===== src/rtl/sm_operand_pair.sv =====
// sm_operand_pair: converts two's-complement words to sign-magnitude and presents consecutive words as an (A, B) pair
module sm_operand_pair #(
    parameter int N = 8
) (
    input  logic         clk,
    input  logic         rst_n,
    input  logic         i_flush,
    input  logic [N-1:0] i_in_data,
    input  logic         i_in_valid,
    output logic         o_in_ready,
    output logic [N-1:0] o_op_a,
    output logic [N-1:0] o_op_b,
    output logic         o_ovf_a,
    output logic         o_ovf_b,
    output logic         o_out_valid,
    input  logic         i_out_ready
);
    typedef enum logic [1:0] {S_A, S_B, S_OUT} state_t;
    state_t       r_state, w_next;
    logic [N-1:0] r_op_a, r_op_b, w_conv;
    logic [N-2:0] w_mag;
    logic         r_ovf_a, r_ovf_b, r_out_valid;
    logic         w_acc_in, w_acc_out, w_load_a, w_load_b, w_ovf;

    assign w_mag      = ~i_in_data[N-2:0] + (N-1)'(1);
    assign w_ovf      = i_in_data == {1'b1, {(N-1){1'b0}}};
    assign w_conv     = !i_in_data[N-1] ? i_in_data : w_ovf ? '1 : {1'b1, w_mag};
    assign o_in_ready = (r_state != S_OUT) | i_out_ready;
    assign w_acc_in   = i_in_valid & o_in_ready;
    assign w_acc_out  = r_out_valid & i_out_ready;
    assign o_op_a      = r_op_a;
    assign o_op_b      = r_op_b;
    assign o_ovf_a     = r_ovf_a;
    assign o_ovf_b     = r_ovf_b;
    assign o_out_valid = r_out_valid;

    // next state and operand load enables; flush wins over any handshake
    always_comb begin
        w_next   = r_state;
        w_load_a = 1'b0;
        w_load_b = 1'b0;
        case (r_state)
            S_A: begin
                w_load_a = w_acc_in;
                w_next   = w_acc_in ? S_B : S_A;
            end
            S_B: begin
                w_load_b = w_acc_in;
                w_next   = w_acc_in ? S_OUT : S_B;
            end
            S_OUT: begin
                w_load_a = w_acc_in;
                w_next   = !w_acc_out ? S_OUT : w_acc_in ? S_B : S_A;
            end
            default: w_next = S_A;
        endcase
        if (i_flush) begin
            w_next   = S_A;
            w_load_a = 1'b0;
            w_load_b = 1'b0;
        end
    end

    // state, pair registers and registered out_valid
    always_ff @(posedge clk or negedge rst_n) begin
        if (!rst_n) begin
            r_state     <= S_A;
            r_op_a      <= '0;
            r_op_b      <= '0;
            r_ovf_a     <= 1'b0;
            r_ovf_b     <= 1'b0;
            r_out_valid <= 1'b0;
        end else begin
            r_state     <= w_next;
            r_out_valid <= w_next == S_OUT;
            if (w_load_a) begin
                r_op_a  <= w_conv;
                r_ovf_a <= w_ovf;
            end
            if (w_load_b) begin
                r_op_b  <= w_conv;
                r_ovf_b <= w_ovf;
            end
        end
    end
endmodule


===== config.mk =====
export PLATFORM = asap7
export DESIGN_NAME = sm_operand_pair
export DESIGN_NICKNAME = d
export VERILOG_FILES = /design/src/rtl/sm_operand_pair.sv
export SDC_FILE = /design/constraint.sdc
export NUM_CORES = 1
export LEC_CHECK = 0
export BUFFER_PORTS_ARGS = -buffer_cell BUFx2_ASAP7_75t_R
export CAP_MARGIN = 40
export CORE_UTILIZATION = 45
export CORNER = BC
export CTS_CLUSTER_SIZE = 20
export DETAILED_ROUTE_END_ITERATION = 7
export PLACE_DENSITY = 0.76
export SLEW_MARGIN = 5
export SYNTH_ARGS = -nofsm -noshare
export SYNTH_HDL_FRONTEND = slang
export SYNTH_SLANG_ARGS = --single-unit

===== constraint.sdc =====
# times in ps, capacitances in fF
create_clock -name clk -period 509 [get_ports clk]
set_clock_uncertainty 10 [all_clocks]
set_input_delay 0 -clock clk [delete_from_list [all_inputs] [get_ports clk]]
set_output_delay 0 -clock clk [all_outputs]
set_load 2 [all_outputs]

; ---- After elaboration in Yosys (flattened, before gate mapping)
; Index checks and enable logic that the tools add are counted.
[totals]
word_cells = 29
regBits = 21
input_bits = 13
[classes]
n_eq_ne = 5
bitwise_logic = 4
addsub = 1
n_reduce_logical = 2
muxes = 11
[ops]
columns = operator, n
row1 = equality test 8 bit (second input constant), 1
row2 = 2-to-1 mux 8 bit, 1
row3 = adder 7 x 1 -> 7 bit (second input constant), 1
row4 = 2-to-1 mux 7 bit, 1
row5 = inverter 7 bit, 1
row6 = 2-to-1 mux 2 bit, 3
row7 = one-hot mux 2 bit (3 select lines), 1
row8 = 2-to-1 mux 1 bit, 5
row9 = equality test 2 bit (second input constant), 2
row10 = bitwise AND 1 bit, 2
row11 = equality test 2 x 1 -> 1 bit (second input constant), 1
row12 = zero test 2 bit, 1
row13 = != test 2 bit (second input constant), 1
row14 = OR reduction 2 bit, 1
row15 = OR 1 bit, 1

; ---- Depth between registers and ports, before layout
; Gate-level depths: netlist (run 1).
[depth]
word_depth = 8
ltp_mapped = 5

; ---- Least setup slack after synthesis (run 1)
; OpenSTA, ideal clock, no wires.
[synth_path]
path_type = register to register
startpoint = register o_out_valid (netlist name)
endpoint = register r_op_b[1] (netlist: o_op_b[1])
path_slack_ps = 333.5
arrival_time_ps = 150.8
synth_period_minus_slack_ps = 175.5
n_path_buf = 1
path_stages_with_launch = 6
cell_sequence = DFFASRHQNx1 > INVx1 > OR4x1 > BUFx2 > NAND2x1 > OA21x2
[synth_lines]
columns = element, line_no
row1 = "end signal, assigned", 81  ; r_op_b <= w_conv;
row2 = "end, declared", 20  ; logic [N-1:0] r_op_a, r_op_b, w_conv;

; ---- Final worst setup path (run 1)
[layout_path]
startpoint = register r_state[0]
endpoint = register r_op_a[4] (netlist: o_op_a[4])
[layout_between]
elab_chain_cells = 5
[layout_lines]
columns = element, line_no
row1 = "start, declared", 19  ; state_t r_state, w_next;
row2 = "start signal, assigned", 74  ; r_state <= w_next;
row3 = != test 2 bit, 28  ; assign o_in_ready = (r_state != S_OUT) | i_out_ready;
row4 = OR 1 bit, 28
row5 = bitwise AND 1 bit, 29  ; assign w_acc_in = i_in_valid & o_in_ready;
row6 = 2-to-1 mux 1 bit *, 42  ; case (r_state)
row7 = 2-to-1 mux 1 bit *, 57  ; if (i_flush) begin
row8 = "end signal, assigned", 77  ; r_op_a <= w_conv;
row9 = "end, declared", 20
; Mark *: on every way between the ends. The rest lies on a longest branch, timed or not.
; A chain may end at the register's enable or synchronous reset.

==> flow_metrics.py, run 1 <==
metrics = {
    "synthesis": {
        "synth_cell_types": 22,
        "syn_inst": 119,
        "syn_area_um2": 16.0,
        "synth-seq-cells": 20,
        "ys.warnings.count": 1,
        "syn_area_per_cell_um2": 0.134,
        "ys_seq_area_share_pct": 47.5,
    },
    "final_layout": {
        "final_net_count": 214,
        "nFillCells": 189,
        "area_growth_pct": 41.4,
        "antenna_cells": 0,
        "final_core_util_pct": 67.6,
        "drive_above_1_share_pct": 46.0,
        "final_area_um2": 22.6,
    },
    "power_and_ir_drop": {
        "leakagePower_nw": 10.8,
        "peakVddDrop_uv": 3910,
        "cellPowerDensity_nw_per_um2": 8440,
        "power.total_uw": 190,
    },
    "clock_network": {
        "htree_levels": 1,
        "clk_pin_slew_worst_paths_ps": 25,
        "cts_made_buffers": 3,
        "clock_sinks": 20,
        "tritoncts": "done",
        "clock_latency_ps": 34,
        "cts_buffer_depth": 2,
        "clock-root-buffer": "BUFx2",
        "cts_resized": 0,
        "cts_setup_buffers": 0,
    },
    "timing": {
        "period_share_pct": 36.3,
        "fin_crit_ps": 185,
        "fmax_ghz": 5.41,
        "rsz0062_at_grt": "false",
        "tightest_slew_ps": 89.2,
        "slew_headroom_pct": 72.1,
        "setup_viol": 0,
        "final_hold_viol_count": 0,
        "slew_violations": 0,
        "fin_setup_tns_ps": 0,
    },
    "grt": {
        "grt_overflow": 0,
        "grt_pass1_vias": 1338,
        "grt_pass1_wl_um": 572,
        "grt_max_degree": 21,
        "grtUsageTotal_pct": 7.28,
    },
    "detailed_routing": {
        "top_layer_used": "M5",
        "drc": 0,
        "drt_iter0_drc": 42,
        "wl_per_cell_um": 1.36,
        "routed-wl-m3_um": 166,
        "final_antenna_net_count": 0,
        "wl_m4_um": 25,
        "drt-m2-wl_um": 116,
        "wl_um": 330,
        "via_per_inst": 5.44,
        "drtPass1Iterations": 4,
        "via_count": 1317,
    },
    "placement": {
        "place_area_um2": 20.0,
        "place.gp.congestion": 0.480,
        "portBuffers": 32,
        "dp_hpwl_um": 237,
    },
    "worst_setup_path": {
        "end_kind": "flop",
        "crit_type": "flop to flop",
        "startpoint_type": "flop",
        "arrival_ps": 199,
        "critical_path_required_ps": 523,
        "crit_fanout": 10,
    },
    "die": {
        "die_w_um": 7.95,
        "start_util_pct": 47.8,
        "core_area_um2": 33.4,
        "dieArea_um2": 63.3,
        "placementRows": 21,
        "io_pins": 33,
        "die_h_um": 7.95,
    },
    "job": {
        "max_cap_violations": 0,
    },
    "worst_hold_path": {
        "hold_path.class": "input pin to flop",
    },
    "status": {
        "status": "finished, final reports clean",
    },
}
## metal layers
metal	up-vias	track usage (%)
M7	-	0
M1	526	-
M4	26	1.64
M6	0	0
M3	71	15.4
M5	0	4.25
M2	694	14.3
## where the power goes
group | internal (mW) | total, mW | switching [mW]
clock network | 0.0168 | 0.0353 | 0.0184
registers | 0.0696 | 0.0764 | 0.00682
logic | 0.0419 | 0.0787 | 0.0369
## worst max-delay path: stages, from the launching register on
cell and delay (ps):
DFFASRHQNx1 55, OA211x2 42, NAND2x1 31, AND2x2 23, AO21x1 11
## cells in the final DEF (no fill, tap or decap)
master and n:
AND2x2 9, AND4x2 1, OA21x2 9, BUFx2 64, NAND2x2 1, OAI21x1 3, NOR2x1 3, AOI21x1 5
INVx1 26, OR5x2 1, OR4x2 1, OA211x2 3, AND3x1 6, NAND3x1 1, AO21x1 15, NAND2x1 5
BUFx8 1, OR4x1 2, DFFASRHQNx1 20, OR3x1 2, TIEHIx1 20, XNOR2x2 2
## synth_stat cells
library cell | instances | area [um2]
OA211x2 | 3 | 0.350
AND4x2 | 1 | 0.117
OR4x2 | 1 | 0.117
XNOR2x2 | 2 | 0.321
AO21x1 | 15 | 1.31
AND3x1 | 6 | 0.525
OA21x2 | 9 | 0.919
AND2x2 | 9 | 0.787
OAI21x1 | 3 | 0.350
OR4x1 | 2 | 0.204
OR5x2 | 1 | 0.131
OR3x1 | 2 | 0.175
DFFASRHQNx1 | 20 | 7.58
TIEHIx1 | 1 | 0.0437
INVx1 | 26 | 1.14
BUFx2 | 2 | 0.146
BUFx6f | 1 | 0.146
NAND3x1 | 1 | 0.160
AOI21x1 | 5 | 0.583
NAND2x2 | 1 | 0.146
NAND2x1 | 5 | 0.437
NOR2x1 | 3 | 0.262
## final cells by class
cell class / count / area (um2) / share of cell area (%)
Clock buffer: 4 / 0.394 / 1.75
Inverter: 26 / 1.14 / 5.04
Multi-Input combinational cell: 69 / 6.90 / 30.6
Sequential cell: 20 / 7.58 / 33.6
Tap cell: 42 / 1.22 / 5.43
Tie cell: 20 / 0.875 / 3.88
Timing Repair Buffer: 61 / 4.45 / 19.7
## logic make-up after synthesis
kind of cell           after synthesis  share of synthesized area, %
AO/OA/AOI/OAI                       35                          22.0
AND/OR/NAND/NOR                     32                          19.2
buffers and inverters               29                          8.96
flip-flops                          20                          47.5
XOR/XNOR                             2                          2.01
other                                1                         0.274
## path summary, 6_finish.rpt
path                               from   endpoint  slack (ps)  cells after the start
setup / recovery             r_state[0]  o_op_a[4]         324                      4
hold / removal             i_in_data[5]  o_op_b[5]           1                      5
setup reg to reg             r_state[0]  o_op_a[4]         324                      4
hold reg to reg               o_op_b[0]  o_op_b[0]          30                      1
max in group asynchronous         rst_n  o_op_a[5]         467                      5
min in group asynchronous         rst_n  o_op_b[0]           7                      5
## per-stage QoR
step	std cells	worst slack, ps	hold slack [ps]
2_1_floorplan	138	333	-26.9
3_3_place_gp	209	330	-0.631
3_5_place_dp	209	326	-0.264
4_1_cts	242	324	0.228
5_1_grt	242	318	0.495
6_report	242	324	1.31
## registers in the layout, indices dropped and copies added, names as in the netlist
name / cells
o_ovf_b: 1
o_op_b: 8
r_state: 1
o_out_valid: 1
o_op_a: 8
o_ovf_a: 1
## what timing repair did
action / 4_1_cts / 5_1_grt
setup endpoints to repair: 0 / 0
hold buffers: 29 / 0
hold endpoints to repair: 38 / 0
Power figures use the tool's default switching activity.
==> run 2: changes to the inputs <==
- ABC_AREA: not set -> 1
- PLACE_DENSITY: 0.76 -> 0.75
- clock period: 509 -> 175 ps (I/O delays scaled with it)
==> flow_metrics.py, run 2 <==
metrics = {
    "status": {
        "status": "finished, final reports clean",
    },
    "worst_setup_path": {
        "crit_chain": "INVx2, OR3x1, NAND2x2, BUFx3, NAND2x1, NAND2x1",
        "crit_fanout": 6,
        "startpoint_type": "flop",
        "slowest_stage": "DFFASRHQNx1",
        "path_buf_inv": 2,
        "critical_path_required_ps": 188,
        "crit_type": "flop to flop",
        "cpPeakStageDelay_ps": 51,
        "crit_family": "simple AND/OR/NAND/NOR gates",
        "crit_top_cell": "NAND2x1",
        "arrival_ps": 182,
        "end_kind": "flop",
    },
    "synthesis": {
        "yosysTopAreaCellShare_pct": 42.3,
        "synth.area.top_cells": "DFFASRHQNx1 (42%), AOI21x1 (12%), INVx1 (7.1%)",
        "ys_async_sr_fraction_pct": 100,
        "syn_inst": 131,
        "synth.most_common_cell": "INVx1",
        "syn_area_per_cell_um2": 0.137,
        "synthTopCellsByCount": "INVx1 (29), DFFASRHQNx1 (20), AOI21x1 (18), NOR2x1 (14), NAND2x1 (8)",
        "synth_cell_types": 25,
        "synth_flop_cell": "DFFASRHQNx1",
        "syn_area_um2": 17.9,
        "yosysTopAreaCell": "DFFASRHQNx1",
        "ys_seq_area_share_pct": 42.3,
        "synth-seq-cells": 20,
        "ys.warnings.count": 1,
    },
    "clock_network": {
        "htree_levels": 1,
        "cts_setup_buffers": 0,
        "clk_pin_slew_worst_paths_ps": 23,
        "tritoncts": "done",
        "clock_latency_ps": 33,
        "clock-root-buffer": "BUFx2",
        "clock_sinks": 20,
        "cts_buffer_depth": 2,
        "cts_made_buffers": 3,
    },
    "final_layout": {
        "final_cell_mix": "BUFx2 (64), INVx1 (29), DFFASRHQNx1 (20), TIEHIx1 (20), AOI21x1 (18)",
        "drive_above_1_share_pct": 42.0,
        "final_net_count": 227,
        "final_common_cell": "BUFx2",
        "antenna_cells": 0,
        "nFillCells": 220,
        "area_growth_pct": 35.3,
        "final_area_um2": 24.2,
    },
    "detailed_routing": {
        "via_count": 1318,
        "wl_per_cell_um": 1.25,
        "via_per_inst": 5.11,
        "final_antenna_net_count": 0,
        "wl_um": 322,
        "drc": 0,
        "drtPass1Iterations": 3,
        "drt_iter0_drc": 10,
    },
    "grt": {
        "grt_max_degree": 21,
        "grt_overflow": 0,
        "grtUsageTotal_pct": 6.37,
        "grt_pass1_wl_um": 564,
        "grt_pass1_vias": 1341,
    },
    "timing": {
        "fin_setup_tns_ps": 0,
        "period_share_pct": 96.5,
        "slew_violations": 0,
        "final_hold_viol_count": 0,
        "fmax_ghz": 5.92,
        "fin_crit_ps": 169,
        "setup_viol": 0,
        "slew_headroom_pct": 77.2,
        "rsz0062_at_grt": "false",
        "setup_ws_ps": 6.11,
        "tightest_slew_ps": 73.1,
    },
    "die": {
        "core_area_um2": 38.9,
        "io_pins": 33,
        "die_w_um": 8.31,
        "start_util_pct": 46.1,
        "placementRows": 23,
        "die_h_um": 8.31,
        "dieArea_um2": 69.1,
    },
    "power_and_ir_drop": {
        "pwr-share-comb_pct": 45.0,
        "leakagePower_nw": 11.9,
        "power_frac_clock_pct": 12.9,
        "switching_share_pct": 36.8,
        "seqPwrFrac_pct": 42.1,
        "peakVddDrop_uv": 6380,
        "internal_power_uw": 352,
        "power.switching_uw": 205,
        "power.total_uw": 557,
        "cellPowerDensity_nw_per_um2": 23000,
    },
    "job": {
        "max_cap_violations": 0,
    },
    "placement": {
        "dp_hpwl_um": 258,
        "pre_cts_slack_ps": 10.5,
        "place_area_um2": 21.9,
        "place.gp.congestion": 0.475,
        "portBuffers": 32,
    },
    "worst_hold_path": {
        "hold_path.class": "input pin to flop",
    },
}
## run 2: per-stage QoR
step / hold slack, ps / util [%] / cells
2_1_floorplan: -26.9 / - / 150
3_3_place_gp: -1.07 / 56.3 / 226
3_5_place_dp: -1.02 / 56.3 / 226
4_1_cts: 0.573 / 62.3 / 258
5_1_grt: 1.08 / 62.3 / 258
6_report: 0.273 / 62.3 / 258
## run 2: final timing paths
check	slack, ps	cells after the start	from	end
min in group asynchronous	8	5	rst_n	o_op_b[1]
worst max register to register	6	6	r_state[0]	o_op_a[5]
max in group asynchronous	132	5	rst_n	o_op_b[3]
worst min register to register	31	1	o_ovf_a	o_ovf_a
worst max-delay path	6	6	r_state[0]	o_op_a[5]
worst min-delay path	0.3	5	i_in_data[1]	o_op_a[1]
## run 2: layout make-up
type	instances	area, um2	area share, %
tie	20	0.875	3.61
inverter	32	1.55	6.37
timing repair buffer	65	4.86	20.0
tap	46	1.34	5.53
sequential	20	7.58	31.3
multi-input combinational	72	7.83	32.3
clock buffer	3	0.219	0.902
## run 2: cells by family after synthesis
group | after synthesis | share of synthesized area (%)
AOI/OAI and AO/OA | 27 | 17.5
DFF | 20 | 42.3
and+or+nand+nor | 41 | 22.6
other | 1 | 0.244
buffers and inverters | 38 | 13.8
xor gates and xnor gates | 4 | 3.58
## run 2: what timing repair did
item / 4_1_cts / 5_1_grt
endpoints found under the hold margin: 37 / 0
gates resized for setup: 0 / 1
hold buffers: 29 / 0
endpoints found under the setup margin: 0 / 1
## run 2: power by group through the flow
stage / clock network [mW] / logic [mW] / registers, mW
2_1_floorplan: 0 / 0.165 / 0.237
5_1_grt: 0.0768 / 0.264 / 0.237
6_report: 0.0719 / 0.251 / 0.235
4_1_cts: 0.0721 / 0.253 / 0.235
3_5_place_dp: 0 / 0.235 / 0.240
3_3_place_gp: 0 / 0.232 / 0.239
## run 2: tightest hold or removal path, stage by stage
cell	delay [ps]
BUFx2	11
INVx1	8
XOR2x2	20
NOR2x1	11
AOI21x1	7
## run 2: per-layer routing
layer | vias up | wire [um] | track usage, %
M7 | - | 0 | 0
M6 | 0 | 0 | 0
M5 | 0 | 18 | 2.88
M4 | 20 | 23 | 1.22
M3 | 62 | 168 | 13.8
M2 | 703 | 112 | 13.1
M1 | 533 | - | -
